<file path="src/rtl/timer_pkg.sv">
// Shared types and BCD helpers for the countdown timer slice.
package timer_pkg;

    localparam int unsigned DIGIT_W = 4;

    typedef logic [DIGIT_W-1:0] bcd_t;

    typedef enum logic [1:0] {IDLE, RUN, PAUSE, DONE} timer_state_t;

    localparam bcd_t BCD_MAX = 4'd9;

    // Saturate an arbitrary 4-bit value into the legal BCD digit range.
    function automatic bcd_t bcd_clamp(input bcd_t v);
        return (v > BCD_MAX) ? BCD_MAX : v;
    endfunction

endpackage

</file>
<file path="src/rtl/countdown_timer_if.sv">
// Control/status bundle between game control logic and the countdown timer.
interface countdown_timer_if
    import timer_pkg::*;
();
    logic slowclock;
    logic load;
    bcd_t load_tens;
    bcd_t load_ones;
    logic start;
    logic pause;
    bcd_t tens;
    bcd_t ones;
    logic tick;
    logic running;
    logic done;
    logic done_pulse;

    modport master (
        output slowclock, load, load_tens, load_ones, start, pause,
        input  tens, ones, tick, running, done, done_pulse
    );

    modport slave (
        input  slowclock, load, load_tens, load_ones, start, pause,
        output tens, ones, tick, running, done, done_pulse
    );
endinterface

</file>
<file path="src/rtl/rising_edge_detect.sv">
// Single-flop rising-edge detector; RESET_LEVEL suppresses a spurious edge
// when the input is already high as reset releases.
module rising_edge_detect #(
    parameter logic RESET_LEVEL = 1'b0
) (
    input  logic fastclock,
    input  logic reset,
    input  logic sig,
    output logic pulse
);

    logic sig_q;

    always_ff @(posedge fastclock or posedge reset) begin
        if (reset) sig_q <= RESET_LEVEL;
        else       sig_q <= sig;
    end

    assign pulse = sig & ~sig_q;

endmodule

</file>
<file path="src/rtl/countdown_timer.sv">
// Two-digit BCD countdown timer advanced by rising edges of the divided clock.
module countdown_timer
    import timer_pkg::*;
#(
    parameter bcd_t INIT_TENS = 4'd3,
    parameter bcd_t INIT_ONES = 4'd0
) (
    input  logic                fastclock,
    input  logic                reset,
    countdown_timer_if.slave    bus
);

    timer_state_t state_q;
    bcd_t         tens_q;
    bcd_t         ones_q;
    logic         tick_q;
    logic         done_pulse_q;

    logic rise;
    bcd_t dec_tens_c;
    bcd_t dec_ones_c;
    logic dec_zero_c;
    logic count_zero_c;

    // Divider idles high after reset, so the history flop also resets high.
    rising_edge_detect #(.RESET_LEVEL(1'b1)) u_slow_edge (
        .fastclock (fastclock),
        .reset     (reset),
        .sig       (bus.slowclock),
        .pulse     (rise)
    );

    // BCD decrement with borrow; holds at 00 rather than wrapping.
    always_comb begin
        dec_tens_c = tens_q;
        dec_ones_c = ones_q;
        if (ones_q != 4'd0) begin
            dec_ones_c = ones_q - 4'd1;
        end else if (tens_q != 4'd0) begin
            dec_ones_c = BCD_MAX;
            dec_tens_c = tens_q - 4'd1;
        end
    end

    assign dec_zero_c   = (dec_tens_c == 4'd0) && (dec_ones_c == 4'd0);
    assign count_zero_c = (tens_q == 4'd0) && (ones_q == 4'd0);

    // Priority: load > pause > start > rise.
    always_ff @(posedge fastclock or posedge reset) begin
        if (reset) begin
            state_q      <= IDLE;
            tens_q       <= INIT_TENS;
            ones_q       <= INIT_ONES;
            tick_q       <= 1'b0;
            done_pulse_q <= 1'b0;
        end else begin
            tick_q       <= rise;
            done_pulse_q <= 1'b0;
            if (bus.load) begin
                state_q <= IDLE;
                tens_q  <= bcd_clamp(bus.load_tens);
                ones_q  <= bcd_clamp(bus.load_ones);
            end else begin
                case (state_q)
                    IDLE: begin
                        if (!bus.pause && bus.start) begin
                            if (count_zero_c) begin
                                state_q      <= DONE;
                                done_pulse_q <= 1'b1;
                            end else begin
                                state_q <= RUN;
                            end
                        end
                    end
                    RUN: begin
                        if (bus.pause) begin
                            state_q <= PAUSE;
                        end else if (rise) begin
                            tens_q <= dec_tens_c;
                            ones_q <= dec_ones_c;
                            if (dec_zero_c) begin
                                state_q      <= DONE;
                                done_pulse_q <= 1'b1;
                            end
                        end
                    end
                    PAUSE: begin
                        if (!bus.pause && bus.start) state_q <= RUN;
                    end
                    DONE: begin
                        state_q <= DONE;
                    end
                    default: state_q <= IDLE;
                endcase
            end
        end
    end

    assign bus.tens       = tens_q;
    assign bus.ones       = ones_q;
    assign bus.tick       = tick_q;
    assign bus.done_pulse = done_pulse_q;
    assign bus.running    = (state_q == RUN);
    assign bus.done       = (state_q == DONE);

endmodule

</file>
<file path="src/flat_wrapper.sv">
// flat-port wrapper written by rule: the top's interface ports become plain ports
module countdown_timer_flat import timer_pkg::*;
#(
    parameter bcd_t INIT_TENS = 4'd3,
    parameter bcd_t INIT_ONES = 4'd0
)
  (fastclock, reset, bus_slowclock, bus_load, bus_load_tens, bus_load_ones, bus_start, bus_pause, bus_tens, bus_ones, bus_tick, bus_running, bus_done, bus_done_pulse);
  countdown_timer_if bus_i ();
  input  logic fastclock;
  input  logic reset;
  input wire logic [$bits(bus_i.slowclock)-1:0] bus_slowclock;
  input wire logic [$bits(bus_i.load)-1:0] bus_load;
  input wire logic [$bits(bus_i.load_tens)-1:0] bus_load_tens;
  input wire logic [$bits(bus_i.load_ones)-1:0] bus_load_ones;
  input wire logic [$bits(bus_i.start)-1:0] bus_start;
  input wire logic [$bits(bus_i.pause)-1:0] bus_pause;
  output wire logic [$bits(bus_i.tens)-1:0] bus_tens;
  output wire logic [$bits(bus_i.ones)-1:0] bus_ones;
  output wire logic [$bits(bus_i.tick)-1:0] bus_tick;
  output wire logic [$bits(bus_i.running)-1:0] bus_running;
  output wire logic [$bits(bus_i.done)-1:0] bus_done;
  output wire logic [$bits(bus_i.done_pulse)-1:0] bus_done_pulse;
  assign bus_i.slowclock = bus_slowclock;
  assign bus_i.load = bus_load;
  assign bus_i.load_tens = bus_load_tens;
  assign bus_i.load_ones = bus_load_ones;
  assign bus_i.start = bus_start;
  assign bus_i.pause = bus_pause;
  assign bus_tens = bus_i.tens;
  assign bus_ones = bus_i.ones;
  assign bus_tick = bus_i.tick;
  assign bus_running = bus_i.running;
  assign bus_done = bus_i.done;
  assign bus_done_pulse = bus_i.done_pulse;
  countdown_timer #(.INIT_TENS(INIT_TENS), .INIT_ONES(INIT_ONES)) u_core (.fastclock(fastclock), .reset(reset), .bus(bus_i));
endmodule
</file>
<file path="config.mk">
export PLATFORM = asap7
export DESIGN_NAME = countdown_timer_flat
export DESIGN_NICKNAME = d
export VERILOG_FILES = /design/src/rtl/timer_pkg.sv /design/src/rtl/countdown_timer_if.sv /design/src/rtl/rising_edge_detect.sv /design/src/rtl/countdown_timer.sv /design/src/flat_wrapper.sv
export SDC_FILE = /design/constraint.sdc
export NUM_CORES = 1
export LEC_CHECK = 0
export ABC_AREA = 1
export ABC_CLOCK_PERIOD_IN_PS = 850
export BUFFER_PORTS_ARGS = -buffer_cell BUFx2_ASAP7_75t_R
export CORE_MARGIN = 1.2
export CORE_UTILIZATION = 35
export CORNER = WC
export CTS_BUF_LIST = BUFx8_ASAP7_75t_R
export CTS_CLUSTER_SIZE = 28
export DETAILED_ROUTE_END_ITERATION = 10
export PLACE_DENSITY_LB_ADDON = 0.3
export SLEW_MARGIN = 20
export SYNTH_ARGS = -nofsm -noshare
export SYNTH_HDL_FRONTEND = slang
export SYNTH_HIERARCHICAL = 1
export SYNTH_MINIMUM_KEEP_SIZE = 0
export SYNTH_SLANG_ARGS = --single-unit
</file>
<file path="constraint.sdc">
# times in ps, capacitances in fF
create_clock -name fastclock -period 850 [get_ports fastclock]
set_input_delay 127.5 -clock fastclock [delete_from_list [all_inputs] [get_ports fastclock]]
set_output_delay 127.5 -clock fastclock [all_outputs]
set_load 2 [all_outputs]
</file>
==> reports/results.txt, run 1 <==
P per Cell Area: 2570 nW/µm²
WL M3: 156 µm
Max-slew headroom: 0.475
Final wirelength: 311 µm
Final nets: 181
FMAX: 2340 MHz
Pre-Repair DR Iteration Count: 2
RD Place Congestion: 0.514
Largest net degree at the start of global routing: 13
Routed via count: 1162
Crit path time final: 428 ps
Num CTS Buffers: 3
CP cell instances: NAND2x2, NOR2x2, NOR2x1, AOI21x1, NAND2x1, NOR2x1, AOI21x1, OAI21x1, NAND2x2
Most common cell in the synthesized netlist: INVx1
CTS HTree Levels: 1
Worst-path clk slew: 18 ps
Ys async rst share: 1.00
Synth cell count leaders: INVx1, DFFASRHQNx1, NOR2x1, AO21x1, AOI21x1
Ranking of synthesized cells by area: DFFASRHQNx1, AOI21x1, NOR2x1
Core ar.: 44.1 µm²
Yosys warns: 34
Die span in y: 9.25 µm
RSZ-0062 raised after global routing: no
Wl on M2: 118 µm
Xor/xnor cell area share of the yosys netlist: 0.0195
Post-synth cell types: 32
Critical path type: reg -> reg
Ant. Diodes: 0
Worst-path fanout max: 10
Adder-Cell Fraction of Synth Area: 0
Clk sink count: 13
Dpl hpwl: 267 µm
DRC: 0
Top Metal Used: M5
Effective utilization at floorplan: 0.373
Min-delay worst type: in -> async
Critical Path AT: 461 ps
Die width: 9.25 µm
FF+latch count, synth: 13
Final period util: 0.504
# rows: 24
Max incr delay on CP: 129 ps
I/O pins: 26
Die area: 85.6 µm²
Slowest-stage cell, CP: DFFASRHQNx1
Area of the mapped netlist: 16.4 µm²
Buffers on Ports: 25
R2R setup slack: 422 ps
Post-route ant nets: 0
Largest family of logic cells by synthesized area: simple AND/OR/NAND/NOR gates
Complex-gate fraction of the synthesized area: 0.252
Total GRT Usage: 0.0470
Worst EP required: 882 ps
Pleak: 185 nW
Register area share after synthesis: 0.300
Drt via density: 5.43
Area Overhead vs Synth: 22.3%
R2R depth: 9
Synth top area share: 0.300
Final Hold Fails: 0
Tightest Pin Transition: 168 ps
Setup TNS: 0 ps
Post-CTS sizing: 0
Setup Skew: 1.59 ps
Worst-Skew Late Latency: 61 ps
VDD IR max: 620 µV
Clock Path Buffers: 2
Average detailed-routed wire length per instance: 1.45 µm
Vias in the first global route: 1167
Most used DFF post-synth: DFFASRHQNx1
CTS tree: built
Status: complete, no violations
Area leader, netlist: DFFASRHQNx1
Layout cell share with drive strength beyond 1: 0.325
MaxCap Viol Count: 0
CP endpoint kind: flop
Simple-Gate Fraction of Synth Area: 0.314
Min setup slack post-route: 422 ps
Slew Limit Fails: 0
Setup violators final: 0
Post-synthesis cell count: 132
M4 WL: 23 µm
Synth Area per Inst: 0.125 µm²
Root buf cell: BUFx8
CP Launch Type: flop
Post-place setup slack: 406 ps
Initial detailed-routing violation count: 13
First-pass GRT wire length: 518 µm
Congestion Overflow GR: 0
Hold buffer count at cts: 0
Postcts setup bufs: 0
-- layer usage --
layer  track usage  vias up
M1               -      478
M2           0.103      619
M3          0.0909       49
M4          0.0131       16
M5          0.0224        0
M6               0        0
M7               0        -
-- kinds of logic (layout without fill, tap and decap cells) --
group,count (synthesis),after routing
xor+xnor,2,2
other cells,2,13
simple gates,47,47
buf+inv,31,54
flops,13,13
compound gates,37,37
-- placed cells by master, fill, tap and decap left out, types with 3 or more instances in the layout --
master       instances
AND3x1               6
NAND2x1              6
NOR2x1              12
OR3x1                3
AO21x1              10
INVx1               22
BUFx2               25
NOR2x2               3
AOI21x1              9
TIEHIx1             13
AND2x2               5
NAND3x1              4
BUFx8                3
DFFASRHQNx1         13
OAI21x1              8
NAND2x2              4
-- worst paths after layout --
check	to	from
setup / recovery	u_core/state_q[1]	u_core/bus.ones[0]
hold / removal	u_core/u_slow_edge/sig_q	reset
setup reg to reg	u_core/state_q[1]	u_core/bus.ones[0]
hold reg to reg	u_core/bus.tick	u_core/u_slow_edge/sig_q
max in group asynchronous	u_core/bus.tens[1]	reset
min in group fastclock	u_core/u_slow_edge/sig_q	bus_slowclock
-- registers in the layout, summed over array words and instances, names as in the netlist --
signal and count:
u_core/bus.done_pulse 1, u_core/bus.ones 4, u_core/bus.tens 4, u_core/bus.tick 1, u_core/state_q 2, u_core/u_slow_edge/sig_q 1
-- worst max-delay path, delay by kind of cell, from the launching register on --
kind,cells,cell delay [ps]
flip-flops,1,129
AND/OR/NAND/NOR,6,196
AO/OA/AOI/OAI,3,72
-- power by group --
| part | internal, W | leakage (nW) | switching, W | total, W |
|---|---|---|---|---|
| Combinational | 0.00000913 | 146 | 0.0000120 | 0.0000212 |
| Sequential | 0.0000129 | 29.5 | 0.00000311 | 0.0000161 |
| Clock | 0.00000952 | 10.3 | 0.00000478 | 0.0000143 |
-- area by class of cell --
cell class / count / area, µm²
fill: 254 / 24.0
clock buffer: 3 / 0.525
sequential: 13 / 4.93
tap: 48 / 1.40
clock inverter: 1 / 0.0437
multi-input combinational: 86 / 9.62
tie: 13 / 0.569
inverter: 25 / 1.20
timing repair buffer: 25 / 1.82
-- stage by stage --
| stage | instances | hold WS, ps | cell area [µm²] | power [W] | util |
|---|---|---|---|---|---|
| after floorplan | 143 | 97.4 | 16.9 | 0.0000345 | - |
| after global placement | 210 | 106 | 19.5 | 0.0000374 | 0.443 |
| after detailed placement | 210 | 106 | 19.5 | 0.0000377 | 0.443 |
| after CTS | 214 | 61.3 | 20.1 | 0.0000520 | 0.456 |
| after global routing | 214 | 63.1 | 20.1 | 0.0000539 | 0.456 |
| final | 214 | 61.9 | 20.1 | 0.0000516 | 0.456 |
Power figures use the tool's default switching activity.
==> run 2: changes to the inputs <==
Settings changed: ABC_CLOCK_PERIOD_IN_PS 850 to 350.
Clock period 850 ps to 350 ps, I/O delays scaled along.
==> run 2 against run 1 <==
Against the previous run:
- the run now ends with setup timing unresolved
- die area stayed put
- clock skew increased by 0.090 ps
- sequential cell count did not move
- routed wire length rose by 16%
- total power increased to 2.7 times the previous value
- sequential share of layout area down 3.3 points
- critical path type unchanged
- register-to-register slack got worse by 470 ps
- first-iteration DRC count up 69%
- sequential power is 120% higher
- via count up 15%
- utilization up 7.2 points
==> reports/results.txt, run 2 (synthesis results as in run 1) <==
Worst-path fanout max: 4 (was 10)
Reg2reg start: u_core/bus.tens[1] (was u_core/bus.ones[0])
FMAX: 2540 MHz (was 2340 MHz)
# fillers: 248 (was 254)
Routed via count: 1339 (was 1162)
Post-place setup slack: -52.1 ps (was 406 ps)
FF/Latch Area: 4.93 µm² (unchanged)
Buffers on Ports: 25 (unchanged)
MaxCap Viol Count: 0 (unchanged)
Die area: 85.6 µm² (unchanged)
First-pass GRT wire length: 605 µm (was 518 µm)
Congestion Overflow GR: 0 (unchanged)
Largest net degree at the start of global routing: 9 (was 13)
Multi-input logic area: 9.71 µm² (was 9.62 µm²)
Root buf cell: BUFx8 (unchanged)
Worst EP required: 380 ps (was 882 ps)
Final Hold Fails: 0 (unchanged)
Effective utilization at floorplan: 0.373 (unchanged)
Failing checks: setup timing
Ant. Diodes: 0 (unchanged)
Core ar.: 44.1 µm² (unchanged)
CP bufs+invs: 1 (was 0)
Average detailed-routed wire length per instance: 1.43 µm (was 1.45 µm)
# rows: 24 (unchanged)
Vias in the first global route: 1345 (was 1167)
Crit path from: u_core/bus.tens[1] (was u_core/bus.ones[0])
Setup violators final: 5 (was 0)
Critical path type: reg -> reg (unchanged)
Final wirelength: 361 µm (was 311 µm)
Tightest Pin Transition: 104 ps (was 168 ps)
CP Launch Type: flop (unchanged)
Die span in y: 9.25 µm (unchanged)
Post-route ant nets: 0 (unchanged)
Crit path top cell by count: AOI21x1
Final nets: 220 (was 181)
RSZ-0062 raised after global routing: yes (was no)
Layout cell share with drive strength beyond 1: 0.463 (was 0.325)
Area Overhead vs Synth: 41.6% (was 22.3%)
CP cell instances: BUFx3, XOR2x2, NOR2x1, AOI21x1, NAND3x1, OR3x1, AOI21x1 (was NAND2x2, NOR2x2, NOR2x1, AOI21x1, NAND2x1, NOR2x1, AOI21x1, OAI21x1, NAND2x2)
CTS tree: built (unchanged)
Min-delay worst type: in -> async (unchanged)
WL M3: 189 µm (was 156 µm)
Worst-Skew Late Latency: 61 ps (about the same)
Die width: 9.25 µm (unchanged)
RD Place Congestion: 0.479 (was 0.514)
Slew Limit Fails: 0 (unchanged)
Total GRT Usage: 0.0545 (was 0.0470)
Pre-Repair DR Iteration Count: 2 (unchanged)
Setup TNS: -183 ps (was 0 ps)
Initial detailed-routing violation count: 22 (was 13)
CTS HTree Levels: 1 (unchanged)
Clock Path Buffers: 2 (unchanged)
Setup Skew: 1.68 ps (was 1.59 ps)
Crit path time final: 394 ps (was 428 ps)
Clk sink count: 13 (unchanged)
Util after Layout: 0.528 (was 0.456)
DRC: 0 (unchanged)
Final Instance Area: 23.3 µm² (was 20.1 µm²)
Area after DPL: 21.7 µm² (was 19.5 µm²)
I/O pins: 26 (unchanged)
M4 WL: 28 µm (was 23 µm)
Dpl hpwl: 304 µm (was 267 µm)
Crit path max-delay family: flip-flops (was simple AND/OR/NAND/NOR gates)
P per Cell Area: 6070 nW/µm² (was 2570 nW/µm²)
Final period util: 1.13 (was 0.504)
Max-slew headroom: 0.674 (was 0.475)
Top Metal Used: M5 (unchanged)
Drt via density: 5.29 (was 5.43)
Min setup slack post-route: -44.3 ps (was 422 ps)
Pleak: 239 nW (was 185 nW)
Max incr delay on CP: 114 ps (was 129 ps)
Wl on M2: 126 µm (was 118 µm)
Critical Path AT: 424 ps (was 461 ps)
VDD IR max: 1550 µV (was 620 µV)
CP endpoint kind: flop (unchanged)
Worst-path clk slew: 18 ps (about the same)
Most common cell after layout, fill and taps aside: BUFx2 (unchanged)
Num CTS Buffers: 3 (unchanged)
Slowest-stage cell, CP: DFFASRHQNx1 (unchanged)
Most frequent cells in the layout: BUFx2, INVx1, NOR2x1, DFFASRHQNx1, TIEHIx1 (was BUFx2, INVx1, DFFASRHQNx1, TIEHIx1, NOR2x1)
Status: complete, but fails checks (was complete, no violations)
==> run 2: changes by cell type in the layout (fill, tap and decap cells not counted), sizes merged <==
cell and change:
NOR2 +1, BUF +38
==> run 2: metrics by stage <==
step	power [W]	instances	hold WS [ps]
6_report	0.000141	253	11.9
5_1_grt	0.000147	253	12.3
4_1_cts	0.000139	248	11.8
3_5_place_dp	0.000101	240	52.2
3_3_place_gp	0.000101	240	52.2
2_1_floorplan	0.0000834	143	22.4
==> run 2: what timing repair did <==
action,4_1_cts,5_1_grt
resized for setup,9,3
endpoints found under the hold margin,2,0
pin swaps,2,3
hold buffers,2,0
setup buffers,1,5
cloned,1,0
endpoints found under the setup margin,7,10
==> run 2: report_power, final <==
group	internal (W)	leakage [nW]	switching [W]
registers	0.0000313	29.5	0.00000404
clock network	0.0000231	10.3	0.0000121
logic	0.0000338	199	0.0000367
==> run 2: path summary, 6_finish.rpt <==
check,end,cells after the start,slack (ps)
max in group asynchronous,u_core/bus.done_pulse,4,223
min in group fastclock,u_core/state_q[0],2,14
setup reg to reg,u_core/bus.done_pulse,7,-44
hold / removal,u_core/u_slow_edge/sig_q,3,12
hold reg to reg,u_core/bus.tick,1,106
setup / recovery,u_core/bus.done_pulse,7,-44
==> run 2: area by class of cell <==
type / count / share of cell area
multi-input combinational: 87 / 0.417
sequential: 13 / 0.212
timing repair buffer: 63 / 0.209
tap: 48 / 0.0601
inverter: 25 / 0.0532
tie: 13 / 0.0244
clock buffer: 3 / 0.0225
clock inverter: 1 / 0.00188
==> run 2: worst min-delay path: stages <==
cell,delay [ps]
BUFx2,23
BUFx2,28
INVx1,13
==> run 2: routing by layer <==
layer	up-vias	global-route usage
M5	0	0.0263
M7	-	0
M6	0	0
M1	557	-
M4	18	0.0117
M2	707	0.107
M3	57	0.118
